This run uses the IHP SG13G2 PDK with a modified .lib file. The gates' delay, capacitance and power values were changed, so the results differ from those of the original IHP SG13G2. The other PDK files (.lef, .gds, wire RC) are unchanged.

<file path="config.mk">
export PLATFORM = ihp-sg13g2
export DESIGN_NAME = store_align_issue
export DESIGN_NICKNAME = d
export VERILOG_FILES = /design/src/rtl/store_align_issue.sv
export SDC_FILE = /design/constraint.sdc
export NUM_CORES = 1
export LEC_CHECK = 0
export ABC_AREA = 1
export ABC_CLOCK_PERIOD_IN_PS = 6450
export BUFFER_PORTS_ARGS = -buffer_cell sg13g2_buf_4
export CAP_MARGIN = 15
export CELL_PAD_IN_SITES_DETAIL_PLACEMENT = 1
export CELL_PAD_IN_SITES_GLOBAL_PLACEMENT = 1
export CORE_ASPECT_RATIO = 1.75
export CORE_UTILIZATION = 40
export DETAILED_ROUTE_END_ITERATION = 6
export LIB_FILES = /design/modified/sg13g2_stdcell_typ_1p20V_25C.lib
export PLACE_DENSITY = 0.88
export SYNTH_ARGS = -nofsm -noshare
export SYNTH_HDL_FRONTEND = slang
export SYNTH_SLANG_ARGS = --single-unit
</file>
<file path="constraint.sdc">
create_clock -name clk -period 6.45 [get_ports clk]
set_clock_uncertainty 0.1 [all_clocks]
set_input_delay 0.645 -clock clk [delete_from_list [all_inputs] [get_ports clk]]
set_output_delay 0.645 -clock clk [all_outputs]
set_load 0.05 [all_outputs]
</file>
<file path="src/rtl/store_align_issue.sv">
// Store issue: align-check, lane-replicate and strobe one store, then run one write on the data SRAM bus.
// Accept->req 1 cycle, st_done the cycle after data_ok; st_ready only in IDLE, so one store in flight at a time.
module store_align_issue #(
  parameter int unsigned TIMEOUT = 255,
  parameter int unsigned CNT_W   = 8
) (
  input  logic        clk,
  input  logic        rst,
  input  logic        st_valid,
  input  logic [2:0]  st_type,
  input  logic [31:0] st_addr,
  input  logic [31:0] st_data,
  input  logic        flush,
  output logic        st_ready,
  output logic        st_done,
  output logic        ades,
  output logic [31:0] badvaddr,
  output logic        bus_err,
  output logic        data_sram_req,
  output logic        data_sram_wr,
  output logic [1:0]  data_sram_size,
  output logic [31:0] data_sram_addr,
  output logic [31:0] data_sram_wdata,
  output logic [3:0]  data_sram_wstrb,
  input  logic        data_sram_addr_ok,
  input  logic        data_sram_data_ok
);

  typedef enum logic [1:0] {S_IDLE, S_REQ, S_WAIT} state_e;

  localparam bit              TO_EN    = (TIMEOUT != 0);
  localparam logic [CNT_W-1:0] CNT_LAST = CNT_W'(TIMEOUT - 1);

  state_e            state_q, state_d;
  logic [31:0]       addr_q, addr_d;
  logic [31:0]       wdata_q, wdata_d;
  logic [3:0]        wstrb_q, wstrb_d;
  logic [1:0]        size_q, size_d;
  logic [31:0]       badvaddr_q, badvaddr_d;
  logic [CNT_W-1:0]  cnt_q, cnt_d;
  logic              flushed_q, flushed_d;
  logic              st_done_q, st_done_d;
  logic              ades_q, ades_d;
  logic              bus_err_q, bus_err_d;

  logic        is_sb, is_sh, aligned;
  logic [31:0] lane_wdata;
  logic [3:0]  lane_wstrb;
  logic [1:0]  lane_size;

  // Any st_type other than sb/sh is treated as sw.
  always_comb begin
    is_sb = (st_type == 3'b000);
    is_sh = (st_type == 3'b010);
    aligned    = 1'b1;
    lane_wdata = st_data;
    lane_wstrb = 4'b1111;
    lane_size  = 2'd2;
    if (is_sb) begin
      lane_wdata = {4{st_data[7:0]}};
      lane_wstrb = 4'b0001 << st_addr[1:0];
      lane_size  = 2'd0;
    end else if (is_sh) begin
      aligned    = ~st_addr[0];
      lane_wdata = {2{st_data[15:0]}};
      lane_wstrb = st_addr[1] ? 4'b1100 : 4'b0011;
      lane_size  = 2'd1;
    end else begin
      aligned    = (st_addr[1:0] == 2'b00);
    end
  end

  always_comb begin
    state_d    = state_q;
    addr_d     = addr_q;
    wdata_d    = wdata_q;
    wstrb_d    = wstrb_q;
    size_d     = size_q;
    badvaddr_d = badvaddr_q;
    cnt_d      = cnt_q;
    flushed_d  = flushed_q;
    st_done_d  = 1'b0;
    ades_d     = 1'b0;
    bus_err_d  = 1'b0;
    unique case (state_q)
      S_IDLE: begin
        flushed_d = 1'b0;
        if (st_valid && !flush) begin
          if (aligned) begin
            state_d = S_REQ;
            addr_d  = st_addr;
            wdata_d = lane_wdata;
            wstrb_d = lane_wstrb;
            size_d  = lane_size;
          end else begin
            ades_d     = 1'b1;
            badvaddr_d = st_addr;
          end
        end
      end
      S_REQ: begin
        if (data_sram_addr_ok) begin
          state_d   = S_WAIT;
          cnt_d     = '0;
          flushed_d = flushed_q | flush;
        end else if (flush) begin
          state_d   = S_IDLE;
          flushed_d = 1'b0;
        end
      end
      S_WAIT: begin
        flushed_d = flushed_q | flush;
        if (data_sram_data_ok) begin
          // A flush arriving with data_ok still suppresses the completion.
          state_d   = S_IDLE;
          st_done_d = ~(flushed_q | flush);
          flushed_d = 1'b0;
        end else if (TO_EN && cnt_q == CNT_LAST) begin
          state_d   = S_IDLE;
          bus_err_d = 1'b1;
          flushed_d = 1'b0;
        end else if (cnt_q != {CNT_W{1'b1}}) begin
          cnt_d = cnt_q + 1'b1;
        end
      end
      default: state_d = S_IDLE;
    endcase
  end

  always_ff @(posedge clk or posedge rst) begin
    if (rst) begin
      state_q    <= S_IDLE;
      addr_q     <= '0;
      wdata_q    <= '0;
      wstrb_q    <= '0;
      size_q     <= '0;
      badvaddr_q <= '0;
      cnt_q      <= '0;
      flushed_q  <= 1'b0;
      st_done_q  <= 1'b0;
      ades_q     <= 1'b0;
      bus_err_q  <= 1'b0;
    end else begin
      state_q    <= state_d;
      addr_q     <= addr_d;
      wdata_q    <= wdata_d;
      wstrb_q    <= wstrb_d;
      size_q     <= size_d;
      badvaddr_q <= badvaddr_d;
      cnt_q      <= cnt_d;
      flushed_q  <= flushed_d;
      st_done_q  <= st_done_d;
      ades_q     <= ades_d;
      bus_err_q  <= bus_err_d;
    end
  end

  assign st_ready        = (state_q == S_IDLE);
  assign st_done         = st_done_q;
  assign ades            = ades_q;
  assign badvaddr        = badvaddr_q;
  assign bus_err         = bus_err_q;
  assign data_sram_req   = (state_q == S_REQ);
  assign data_sram_wr    = (state_q == S_REQ);
  assign data_sram_size  = size_q;
  assign data_sram_addr  = addr_q;
  assign data_sram_wdata = wdata_q;
  assign data_sram_wstrb = wstrb_q;

endmodule

</file>
<file path="ihp-sg13g2_excerpts/config.mk">
# Some lines of ihp-sg13g2/config.mk
# A value set with ?= is a default, which the design's own settings replace.
export DONT_USE_CELLS += \
sg13g2_lgcp_1 \
sg13g2_sighold \
sg13g2_slgcp_1 \
sg13g2_dfrbp_2
export MIN_ROUTING_LAYER    ?= Metal2
export MAX_ROUTING_LAYER    ?= Metal5
</file>
<file path="ihp-sg13g2_excerpts/tech.lef">
# Some lines of ihp-sg13g2/lef/sg13g2_tech.lef
LAYER Metal2
  TYPE ROUTING ;
  DIRECTION VERTICAL ;
  PITCH 0.48 ;
  WIDTH 0.20 ;
END Metal2
LAYER Metal3
  TYPE ROUTING ;
  DIRECTION HORIZONTAL ;
  PITCH 0.42 ;
  WIDTH 0.20 ;
END Metal3
LAYER Metal4
  TYPE ROUTING ;
  DIRECTION VERTICAL ;
  PITCH 0.48 ;
  WIDTH 0.20 ;
END Metal4
LAYER Metal5
  TYPE ROUTING ;
  DIRECTION HORIZONTAL ;
  PITCH 0.42 ;
  WIDTH 0.20 ;
END Metal5
# Some lines of ihp-sg13g2/lef/sg13g2_stdcell.lef
SITE CoreSite
  CLASS CORE ;
  SIZE 0.48 BY 3.78 ;
END CoreSite
</file>
<file path="ihp-sg13g2_excerpts/setRC.tcl">
# Some lines of ihp-sg13g2/setRC.tcl
# Resistance in kohm and capacitance in pF, per um of wire. Final timing uses extracted values instead.
set_layer_rc -layer Metal2 -resistance 2.53519E-03 -capacitance 1.69121E-04
set_layer_rc -layer Metal3 -resistance 1.54329E-03 -capacitance 1.82832E-04
set_layer_rc -layer Metal4 -resistance 6.31424E-04 -capacitance 1.66454E-04
set_layer_rc -layer Metal5 -resistance 6.84051E-04 -capacitance 8.57431E-05
set_wire_rc -signal -resistance 2.07259E-03 -capacitance 1.73072E-04
set_wire_rc -clock -resistance 2.48603E-03 -capacitance 1.44812E-04
</file>
<file path="ihp-sg13g2_excerpts/modified/cells.lib">
/* Modified .lib (not the original IHP SG13G2 values) */
/* Excerpt of the modified library that the flow read. Cells: for some kinds of gate, the type with
   the most total area after synthesis of the first run. It also covers part of the worst setup path
   after synthesis of the first run. Some of that path's arcs have their delay table, with only the
   index points near the path's slews and loads. The other tables are samples, cut to their first
   index points. Other cells, attributes and tables are omitted. */
/* /design/modified/sg13g2_stdcell_typ_1p20V_25C.lib (modified) */
library (sg13g2_stdcell_typ_1p20V_25C) {
  delay_model : table_lookup;
  capacitive_load_unit (1,pf);
  leakage_power_unit : "1pW";
  time_unit : "1ns";
  voltage_unit : "1V";
  input_threshold_pct_fall : 50;
  input_threshold_pct_rise : 50;
  nom_voltage : 1.2;
  output_threshold_pct_fall : 50;
  output_threshold_pct_rise : 50;
  slew_lower_threshold_pct_fall : 20;
  slew_lower_threshold_pct_rise : 20;
  slew_upper_threshold_pct_fall : 80;
  slew_upper_threshold_pct_rise : 80;
  power_lut_template (POWER_7x7ds1) {
    variable_1 : input_transition_time;
    variable_2 : total_output_net_capacitance;
  }
  lu_table_template (TIMING_DELAY_7x7ds1) {
    variable_1 : input_net_transition;
    variable_2 : total_output_net_capacitance;
  }
  power_lut_template (passive_POWER_7x1ds1) {
    variable_1 : input_transition_time;
  }
  cell (sg13g2_a21oi_1) {
    area : 9.072;
    cell_leakage_power : 122.49;
    pin (Y) {
      direction : "output";
      function : "!((A1*A2)+B1)";
      timing () {
        related_pin : "A1";
        timing_sense : negative_unate;
        timing_type : combinational;
        cell_rise (TIMING_DELAY_7x7ds1) {
          index_1 ("0.0186, 0.0966");
          index_2 ("0.001, 0.0234");
          values ( \
            "0.0605142, 0.230527", \
            "0.0937157, 0.272399" \
          );
        }
      }
    }
    pin (A1) {
      direction : "input";
      capacitance : 0.00259197;
    }
    pin (A2) {
      direction : "input";
      capacitance : 0.00262256;
    }
    pin (B1) {
      direction : "input";
      capacitance : 0.00247533;
    }
  }
  cell (sg13g2_buf_1) {
    area : 7.2576;
    pin (X) {
      direction : "output";
      function : "A";
      timing () {
        related_pin : "A";
        timing_sense : positive_unate;
        timing_type : combinational;
        cell_rise (TIMING_DELAY_7x7ds1) {
          index_1 ("0.6408, 1.263");
          index_2 ("0.0234, 0.039, 0.0648");
          values ( \
            "0.400903, 0.470308, 0.585456", \
            "0.507427, 0.576707, 0.690935" \
          );
        }
      }
    }
    pin (A) {
      direction : "input";
      capacitance : 0.00178808;
    }
  }
  cell (sg13g2_buf_16) {
    area : 45.36;
    cell_leakage_power : 1607.05;
    pin (X) {
      direction : "output";
      function : "A";
    }
    pin (A) {
      direction : "input";
      capacitance : 0.0134694;
    }
  }
  cell (sg13g2_dfrbpq_1) {
    area : 48.9888;
    cell_leakage_power : 357.361;
    pin (Q) {
      direction : "output";
      function : "IQ";
      timing () {
        related_pin : "CLK";
        timing_sense : non_unate;
        timing_type : rising_edge;
        cell_rise (TIMING_DELAY_7x7ds1) {
          index_1 ("0.0186, 0.0966, 0.174");
          index_2 ("0.001, 0.0234, 0.039");
          values ( \
            "0.273546, 0.387723, 0.463526", \
            "0.339295, 0.454479, 0.530485", \
            "0.384216, 0.499188, 0.575174" \
          );
        }
      }
    }
    pin (CLK) {
      direction : "input";
      capacitance : 0.00310204;
      internal_power () {
        rise_power (passive_POWER_7x1ds1) {
          index_1 ("0.0186, 0.0966, 0.174");
          values ( \
            "0.0111573, 0.0107671, 0.0107938" \
          );
        }
      }
    }
    pin (D) {
      direction : "input";
      capacitance : 0.00158997;
    }
    pin (RESET_B) {
      direction : "input";
      capacitance : 0.00569706;
    }
    ff (IQ,IQN) {
      clear : "RESET_B'";
      clocked_on : "CLK";
      next_state : "D";
    }
  }
  cell (sg13g2_inv_1) {
    area : 5.4432;
    cell_leakage_power : 59.223;
    pin (Y) {
      direction : "output";
      function : "!(A)";
    }
    pin (A) {
      direction : "input";
      capacitance : 0.00226529;
    }
  }
  cell (sg13g2_inv_2) {
    area : 7.2576;
    pin (Y) {
      direction : "output";
      function : "!(A)";
      timing () {
        related_pin : "A";
        timing_sense : negative_unate;
        timing_type : combinational;
        cell_fall (TIMING_DELAY_7x7ds1) {
          index_1 ("0.0966, 0.174");
          index_2 ("0.001, 0.0468");
          values ( \
            "0.0530381, 0.181736", \
            "0.0665914, 0.234344" \
          );
        }
      }
    }
    pin (A) {
      direction : "input";
      capacitance : 0.00448316;
    }
  }
  cell (sg13g2_nand2_1) {
    area : 7.2576;
    cell_leakage_power : 109.682;
    pin (Y) {
      direction : "output";
      function : "!(A*B)";
      timing () {
        related_pin : "A";
        timing_sense : negative_unate;
        timing_type : combinational;
        cell_rise (TIMING_DELAY_7x7ds1) {
          index_1 ("0.0186, 0.0966");
          index_2 ("0.001, 0.0234, 0.039");
          values ( \
            "0.0258985, 0.0990207, 0.148309", \
            "0.0498244, 0.147645, 0.198692" \
          );
        }
      }
      internal_power () {
        related_pin : "B";
        rise_power (POWER_7x7ds1) {
          index_1 ("0.0186, 0.0966, 0.174");
          index_2 ("0.001, 0.0234, 0.039");
          values ( \
            "0.00199488, 0.00214576, 0.00212052", \
            "0.00183887, 0.00200654, 0.00201186", \
            "0.00195784, 0.00194348, 0.00198143" \
          );
        }
      }
    }
    pin (A) {
      direction : "input";
      capacitance : 0.00314566;
    }
    pin (B) {
      direction : "input";
      capacitance : 0.00324615;
    }
  }
  cell (sg13g2_nor2_1) {
    area : 7.2576;
    cell_leakage_power : 54.7295;
    pin (Y) {
      direction : "output";
      function : "!(A+B)";
      timing () {
        related_pin : "B";
        timing_sense : negative_unate;
        timing_type : combinational;
        cell_rise (TIMING_DELAY_7x7ds1) {
          index_1 ("0.0186, 0.0966");
          index_2 ("0.039, 0.0648");
          values ( \
            "0.386966, 0.609275", \
            "0.440072, 0.663237" \
          );
        }
      }
    }
    pin (A) {
      direction : "input";
      capacitance : 0.00288865;
    }
    pin (B) {
      direction : "input";
      capacitance : 0.00277311;
    }
  }
  cell (sg13g2_o21ai_1) {
    area : 9.072;
    cell_leakage_power : 178.562;
    pin (Y) {
      direction : "output";
      function : "!((A1+A2)*B1)";
      timing () {
        related_pin : "A1";
        timing_sense : negative_unate;
        timing_type : combinational;
        cell_rise (TIMING_DELAY_7x7ds1) {
          index_1 ("0.0186, 0.0966");
          index_2 ("0.001, 0.0234, 0.039");
          values ( \
            "0.0842203, 0.28177, 0.41704", \
            "0.120139, 0.3226, 0.458227" \
          );
        }
      }
      internal_power () {
        related_pin : "B1";
        rise_power (POWER_7x7ds1) {
          index_1 ("0.0186, 0.0966, 0.174");
          index_2 ("0.001, 0.0234");
          values ( \
            "0.00191602, 0.00249704", \
            "0.0017425, 0.00223001", \
            "0.00191025, 0.00206635" \
          );
        }
      }
    }
    pin (A1) {
      direction : "input";
      capacitance : 0.00293325;
    }
    pin (A2) {
      direction : "input";
      capacitance : 0.00290632;
    }
    pin (B1) {
      direction : "input";
      capacitance : 0.00279238;
    }
  }
  cell (sg13g2_or2_1) {
    area : 9.072;
    cell_leakage_power : 114.895;
    pin (X) {
      direction : "output";
      function : "(A+B)";
      timing () {
        related_pin : "A";
        timing_sense : positive_unate;
        timing_type : combinational;
        cell_rise (TIMING_DELAY_7x7ds1) {
          index_1 ("0.0186, 0.0966, 0.174");
          index_2 ("0.001, 0.0234, 0.039");
          values ( \
            "0.0603124, 0.130905, 0.177378", \
            "0.100078, 0.17123, 0.21776", \
            "0.125722, 0.197804, 0.244291" \
          );
        }
      }
    }
    pin (A) {
      direction : "input";
      capacitance : 0.001975;
    }
    pin (B) {
      direction : "input";
      capacitance : 0.0018377;
    }
  }
}
</file>
# results with the modified .lib
# The excerpt's cells in the synthesized netlist of the first run
# synth_cells_by_type
cell_type	n	area_um2
dfrbpq_1	116	5682.7
nand2_1	167	1212.0
o21ai_1	124	1124.9
inv_1	81	440.9
buf_16	6	272.2
a21oi_1	9	81.6
nor2_1	7	50.8
buf_1	3	21.8
inv_2	3	21.8
or2_1	1	9.1
other types (13)	60	676.7
all cells	577	9594.5

# Worst setup path after synthesis of the first run, arc by arc
# OpenSTA, ideal clock, no wires.
# synth_path_start
path_kind	flip-flop to output port
launch_clock_arrival_ns	0.0000
# synth_arcs
cell_type	pins	edges	in_slew_ns	load_pF	arc_delay_ns	out_arrival_ns
dfrbpq_1	CLK->Q	rise->rise	0.0000	0.0133	0.3204	0.3204
inv_2	A->Y	rise->fall	0.1125	0.0118	0.0881	0.4085
nor2_1	B->Y	fall->rise	0.0617	0.0552	0.5566	0.9650
buf_1	A->X	rise->rise	0.6946	0.0500	0.5286	1.4936
# synth_path_end
arrival_ns	1.4936
required_ns	5.7050
path_slack_ns	4.2114

# results with the modified .lib
==> results.py, run 1 <==
metrics = {
    "timing": {
        "finalHoldViolations": 0,
        "fin_ws_ns": 3.443,
        "whs_ns": 0.2331,
        "drv_slew": 0,
        "drv_fanout": 1,
        "worst_pin_slew_ns": 0.4517,
        "post-route-period-util_pct": 46.62,
        "slew_headroom_pct": 81.99,
        "fin_crit_ns": 3.007,
        "fmax_mhz": 332.6,
        "rsz0062_at_grt": "false",
        "setup-tns-final_ns": 0,
        "setup_viol": 0,
    },
    "detailed_routing": {
        "post_drt_wl_per_cell_um": 31.19,
        "route.metal4.wl_um": 646,
        "dr.pass1.iters": 5,
        "drc_errors": 0,
        "via_per_inst": 5.824,
        "wl_metal2_mm": 14.95,
        "first_iter_violations": 328,
        "finalWirelength_mm": 26.39,
        "drtAntennaViolNets": 0,
        "via_count": 4927,
        "routed-wl-metal3_mm": 10.76,
    },
    "worst_setup_path": {
        "crit_top_cell": "buf_1",
        "cp_max_fo": 8,
        "r2r-end": "data_sram_addr[13]",
        "criticalPathCategory": "register to register",
        "slowest_delay_ns": 0.39,
        "worstSetupStartpointType": "register",
        "rrSetupSlack_ns": 3.44,
        "r2r_start": "state_q[1]",
        "slowest_stage": "dfrbpq_1",
        "end_kind": "register",
        "rr_worst_depth": 10,
        "crit_required_ns": 6.69,
        "critical_path.cell_chain": "inv_2 -> nand2_1 -> nor3_2 -> nand3_1 -> buf_1 -> buf_1 -> buf_1 -> buf_1 -> buf_1 -> o21ai_1",
        "worstPathArrival_ns": 3.25,
    },
    "status": {
        "status": "complete, but fails checks",
        "violations": "max-fanout violations",
    },
    "min_path": {
        "min_from": "data_sram_data_ok",
        "min_path_type": "primary input to register",
        "whs_endpoint": "bus_err",
        "min_path_cells": 2,
    },
    "clocking": {
        "numCtsBuffers": 49,
        "cts_root_buf": "buf_8",
        "cts_hold_buf": 0,
        "tritoncts": "done",
        "clock_sinks": 116,
        "htreeDepth": 5,
        "cts-resized-gates": 0,
        "cts_setup_buffers": 0,
        "clk_pin_slew_ns": 0.04,
        "clk_latency_ns": 0.59,
        "clock_path_buffers": 3,
    },
    "yosys": {
        "synthDistinctLibCells": 23,
        "syn_inst": 577,
        "synth_comb_area_leader": "simple AND/OR/NAND/NOR gates",
        "synth_area_um2": 9595,
        "synth_mux_area_share_pct": 0,
        "ys_seq_area_share_pct": 59.23,
        "synth_warnings": 1,
        "synth-xor-area-share_pct": 0,
        "syn_nets": 650,
        "syn_area_per_cell_um2": 16.63,
        "synth-simple-area-share_pct": 16.68,
        "synth_seq_cells": 116,
        "synth_compound_area_share_pct": 12.69,
    },
    "cells_and_area": {
        "finalNonFillerCells": 846,
        "post-route-cell-area_um2": 13710,
        "syn2layout_area_growth_pct": 42.89,
        "layout_common_cells": "192 x buf_4, 167 x nand2_1, 124 x o21ai_1, 116 x dfrbpq_1, 81 x inv_1",
        "mostFrequentLayoutCell": "buf_4",
        "drive_gt1_share_pct": 29.79,
        "nets": 909,
        "diodes": 0,
        "finish.utilization_pct": 58.67,
    },
    "power_and_ir_drop": {
        "total_power_mw": 2.921,
        "irDropWorstVdd_uv": 2387,
        "p_leak_nw": 602.8,
        "pwr_density_cell_nw_per_um2": 213.1,
    },
    "floorplanning": {
        "io_pins": 181,
        "core.rowCount": 53,
        "core_um2": 23370,
        "die_w_um": 152.1,
        "start_util_pct": 41.06,
        "fp.dieArea_um2": 36480,
        "die_h_um": 239.9,
        "taps": 0,
    },
    "global_routing": {
        "grt_pass1_vias": 5210,
        "grt_max_degree": 17,
        "grtUsageTotal_pct": 9.954,
        "globalRouteOverflowTotal": 0,
        "antenna_found_initial": 0,
        "grt_pass1_wl_mm": 40.13,
    },
    "placement": {
        "dp_hpwl_mm": 20.46,
        "place_ws_ns": 3.161,
        "numPortBuffers": 180,
        "place_inst": 785,
        "placed_cell_area_um2": 12030,
        "place_congestion": 0.5712,
    },
    "run": {
        "maxCapViolations": 0,
    },
}
[layer usage]
layer | up-vias | part of all wire [%] | global-route usage, %
Metal2 | 2372 | 57 | 27.29
Metal1 | 2451 | - | -
Metal4 | 2 | 2.4 | 0.08711
Metal5 | - | 0.10 | 0
Metal3 | 102 | 41 | 14.07
[final cells by class]
| type | instances | area [um2] |
|---|---|---|
| Multi-Input combinational cell | 343 | 2818 |
| Fill cell | 1505 | 9658 |
| Timing Repair Buffer | 241 | 3057 |
| Clock buffer | 61 | 1678 |
| Sequential cell | 116 | 5683 |
| Inverter | 85 | 473.6 |
[cell families (layout without fill, tap and decap cells)]
logic type,count (synthesis),in the layout
DFF,116,116
and+or+nand+nor,209,209
AOI/OAI and AO/OA,134,134
buffers and inverters,118,387
[worst max-delay path by stage]
| stage | end | slack [ns] | cells past startpoint | startpoint |
|---|---|---|---|---|
| 2_1_floorplan | ades | 1.50 | 1 | rst |
| 6_report | data_sram_addr[13] | 3.44 | 10 | state_q[1] |
| 5_1_grt | data_sram_wdata[9] | 3.05 | 10 | state_q[1] |
| 3_5_place_dp | data_sram_wdata[9] | 3.16 | 10 | st_valid |
| 4_1_cts | data_sram_wdata[9] | 3.37 | 10 | state_q[1] |
| 3_3_place_gp | data_sram_wdata[9] | 3.33 | 10 | st_valid |
[worst max-delay path, delay by kind of cell, from the launching register on]
family	cells	cell delay, ns
compound gates	1	0.16
simple gates	3	0.67
buf+inv	6	1.44
flops	1	0.39
[synth_stat cells]
| cell type | instances | share of area [%] |
|---|---|---|
| nand2_1 | 167 | 13 |
| o21ai_1 | 124 | 12 |
| dfrbpq_1 | 116 | 59 |
| inv_1 | 81 | 4.6 |
| nand3_1 | 20 | 1.9 |
| buf_4 | 12 | 1.8 |
| a21oi_1 | 9 | 0.85 |
| buf_2 | 9 | 0.85 |
| nor2_1 | 7 | 0.53 |
| buf_16 | 6 | 2.8 |
| buf_1 | 3 | 0.23 |
| buf_8 | 3 | 0.74 |
| inv_2 | 3 | 0.23 |
| nand2_2 | 3 | 0.34 |
| nand2b_1 | 3 | 0.28 |
| nor2b_1 | 3 | 0.28 |
| nor2_2 | 2 | 0.23 |
| a22oi_1 | 1 | 0.11 |
| inv_4 | 1 | 0.11 |
| nand4_1 | 1 | 0.11 |
| nor3_2 | 1 | 0.17 |
| nor4_1 | 1 | 0.11 |
| or2_1 | 1 | 0.095 |
[power by group]
part | internal [mW] | switching [mW]
sequential | 1.19 | 0.0677
combinational | 0.210 | 0.402
clock | 0.771 | 0.283
[flip-flops by register name, summed over array words and instances, names as in the netlist]
name and count:
st_done 1, badvaddr 32, data_sram_size 2, cnt_q 8, data_sram_addr 32, state_q 2
flushed_q 1, ades 1, data_sram_wdata 32, data_sram_wstrb 4, bus_err 1
(Power assumes the default switching activity.)
==> inputs of run 2 (changes only) <==
==> config.mk (replaced) <==
export PLATFORM = ihp-sg13g2
export DESIGN_NAME = store_align_issue
export DESIGN_NICKNAME = d
export VERILOG_FILES = /design/src/rtl/store_align_issue.sv
export SDC_FILE = /design/constraint.sdc
export NUM_CORES = 1
export LEC_CHECK = 0
export ABC_AREA = 0
export ABC_CLOCK_PERIOD_IN_PS = 2710
export BUFFER_PORTS_ARGS = -buffer_cell sg13g2_buf_4
export CAP_MARGIN = 15
export CELL_PAD_IN_SITES_DETAIL_PLACEMENT = 1
export CELL_PAD_IN_SITES_GLOBAL_PLACEMENT = 1
export CORE_ASPECT_RATIO = 1.75
export CORE_UTILIZATION = 38
export DETAILED_ROUTE_END_ITERATION = 6
export LIB_FILES = /design/modified/sg13g2_stdcell_typ_1p20V_25C.lib
export PLACE_DENSITY = 0.84
export SYNTH_ARGS = -nofsm -noshare
export SYNTH_HDL_FRONTEND = slang
export SYNTH_SLANG_ARGS = --single-unit
==> constraint.sdc (replaced) <==
create_clock -name clk -period 2.71 [get_ports clk]
set_clock_uncertainty 0.1 [all_clocks]
set_input_delay 0.271 -clock clk [delete_from_list [all_inputs] [get_ports clk]]
set_output_delay 0.271 -clock clk [all_outputs]
set_load 0.05 [all_outputs]
# results with the modified .lib
==> results.py, run 2 <==
metrics = {
    "min_path": {
        "whs_endpoint": "data_sram_wdata[28]",
        "min_path_type": "primary input to register",
        "min_path_cells": 4,
        "min_from": "st_data[28]",
    },
    "clocking": {
        "cts_root_buf": "buf_8",
        "numCtsBuffers": 49,
        "tritoncts": "done",
        "clk_latency_ns": 0.58,
        "htreeDepth": 5,
        "clock_path_buffers": 3,
        "cts-resized-gates": 0,
        "clk_pin_slew_ns": 0.04,
        "clock_sinks": 116,
    },
    "worst_setup_path": {
        "rrSetupSlack_ns": 0.42,
        "cp_max_fo": 8,
        "critPathTopFamily": "buffers and inverters",
        "r2r_start": "state_q[1]",
        "critical_path.cell_chain": "buf_1 -> nor2b_1 -> buf_4",
        "rr_worst_depth": 6,
        "criticalPathCategory": "register to primary output",
        "end_kind": "primary output",
        "worstPathArrival_ns": 1.95,
        "crit_required_ns": 2.34,
        "worstSetupStartpointType": "register",
        "slowest_stage": "nor2b_1",
        "slowest_delay_ns": 0.36,
        "path_buf_inv": 2,
        "r2r-end": "data_sram_addr[5]",
    },
    "floorplanning": {
        "fp.dieArea_um2": 37740,
        "io_pins": 181,
        "core_um2": 24300,
        "core.rowCount": 54,
        "die_w_um": 154.5,
        "start_util_pct": 39.11,
        "taps": 0,
        "die_h_um": 244.2,
    },
    "cells_and_area": {
        "post-route-cell-area_um2": 14620,
        "layout_common_cells": "192 x buf_4, 116 x mux2_1, 116 x dfrbpq_1, 62 x dlygate4sd3_1, 51 x buf_1",
        "drive_gt1_share_pct": 34.93,
        "multiInputGateArea_um2": 3219,
        "n_fill_cell": 1378,
        "syn2layout_area_growth_pct": 53.82,
        "mostFrequentLayoutCell": "buf_4",
        "regArea_um2": 5683,
        "nets": 773,
        "diodes": 0,
    },
    "detailed_routing": {
        "via_count": 4124,
        "drc_errors": 0,
        "first_iter_violations": 256,
        "post_drt_wl_per_cell_um": 36.27,
        "drtAntennaViolNets": 0,
        "via_per_inst": 5.808,
        "finalWirelength_mm": 25.75,
        "dr.pass1.iters": 4,
    },
    "yosys": {
        "synth_warnings": 1,
        "ys_top_cells_by_area": "dfrbpq_1 60%, mux2_1 22%, buf_16 2.9%",
        "syn_inst": 386,
        "synth_top_flop_cell": "dfrbpq_1",
        "synth_top_area_share_pct": 59.79,
        "synth_area_um2": 9504,
        "syn_nets": 459,
        "syn_area_per_cell_um2": 24.62,
        "ys_seq_area_share_pct": 59.79,
        "synthDistinctLibCells": 30,
        "yosys.area.top_type": "dfrbpq_1",
        "synth_seq_cells": 116,
        "synth_common_cells": "116 x dfrbpq_1, 116 x mux2_1, 22 x a21oi_1, 15 x nor2_1, 14 x buf_1",
    },
    "global_routing": {
        "use_metal4_pct": 0.09703,
        "globalRouteOverflowTotal": 0,
        "grt_pass1_vias": 4652,
        "metal3_usage_pct": 13.15,
        "antenna_found_initial": 0,
        "grtUsageTotal_pct": 9.490,
        "grt-busiest-layer": "Metal2",
        "use_metal2_pct": 26.31,
        "grt_pass1_wl_mm": 38.76,
        "grt_max_degree": 17,
    },
    "timing": {
        "setup_viol": 0,
        "finalHoldViolations": 0,
        "drv_slew": 0,
        "fin_crit_ns": 2.322,
        "slew_headroom_pct": 81.13,
        "post-route-period-util_pct": 85.68,
        "drv_fanout": 1,
        "setup-tns-final_ns": 0,
        "worst_pin_slew_ns": 0.4730,
        "fmax_mhz": 430.7,
        "rsz0062_at_grt": "false",
    },
    "run": {
        "maxCapViolations": 0,
    },
    "status": {
        "violations": "max-fanout violations",
        "status": "complete, but fails checks",
    },
    "placement": {
        "place_congestion": 0.5688,
        "numPortBuffers": 180,
        "placed_cell_area_um2": 11930,
        "dp_hpwl_mm": 17.56,
    },
    "power_and_ir_drop": {
        "p_leak_nw": 644.5,
        "pwr_density_cell_nw_per_um2": 497.8,
        "irDropWorstVdd_uv": 6675,
    },
}
run 2: cell types whose count changed after synthesis, sizes merged, moves of 7 or more:
cell   change
mux2     +116
a21oi     +14
nor2       +7
nand2    -161
nand3     -15
o21ai    -115
nor2b      +7
inv       -79
nor4       +7
run 2: worst max-delay path by stage:
stage	startpoint	endpoint	slack, ns	cells past startpoint
2_1_floorplan	rst	ades	0.007	1
3_3_place_gp	state_q[1]	data_sram_addr[7]	0.53	6
3_5_place_dp	state_q[1]	data_sram_addr[23]	0.42	6
4_1_cts	state_q[0]	data_sram_req	0.33	3
5_1_grt	state_q[0]	data_sram_wr	0.18	3
6_report	state_q[0]	data_sram_wr	0.39	3
run 2: routing by layer:
| metal | wire length (um) | vias to the layer above |
|---|---|---|
| Metal5 | 0 | - |
| Metal4 | 181 | 0 |
| Metal1 | - | 2095 |
| Metal3 | 10390 | 42 |
| Metal2 | 15180 | 1987 |
run 2: timing repair:
| action | 4_1_cts | 5_1_grt |
|---|---|---|
| setup buffers | 0 | 0 |
| hold buffers | 61 | 1 |
| hold endpoints to repair | 92 | 1 |
| setup endpoints to repair | 0 | 0 |
run 2: area by class of cell:
| class | count | area share, % |
|---|---|---|
| flip-flops and latches | 116 | 38.87 |
| repair buffers | 294 | 27.39 |
| multi-input cells | 233 | 22.02 |
| clock buffers | 61 | 11.48 |
| inverters | 6 | 0.2358 |
run 2: metrics by stage:
stage | setup slack, ns | power, mW | cells | hold WS, ns | utilization (%)
2_1_floorplan | 0.006858 | 4.048 | 386 | 0.2782 | -
3_5_place_dp | 0.4241 | 4.726 | 587 | 0.3659 | 49.09
3_3_place_gp | 0.5325 | 4.687 | 587 | 0.3526 | 49.09
5_1_grt | 0.1838 | 7.517 | 710 | 0.01586 | 60.16
6_report | 0.3882 | 7.277 | 710 | 0.03141 | 60.16
4_1_cts | 0.3344 | 7.284 | 709 | 0.001795 | 60.10
run 2: worst register-to-register path: cells and delay by family, from the launching register on:
kind                   cells  stage delay, ns
buffers and inverters      2            0.71
flip-flops                 1            0.42
multiplexers               1            0.28
AND/OR/NAND/NOR            3            0.57
run 2: logic make-up after synthesis:
kind of cell,count (synthesis),share of synthesized area (%)
flip-flops,116,59.79
AO/OA/AOI/OAI,36,3.646
AND/OR/NAND/NOR,81,8.076
buffers and inverters,37,6.338
multiplexers,116,22.15
run 2: where the power goes:
part	internal [mW]	total (mW)	switching, mW
Sequential	2.91	3.10	0.192
Clock	1.83	2.50	0.666
Combinational	0.640	1.68	1.04
Total	5.38	7.28	1.89
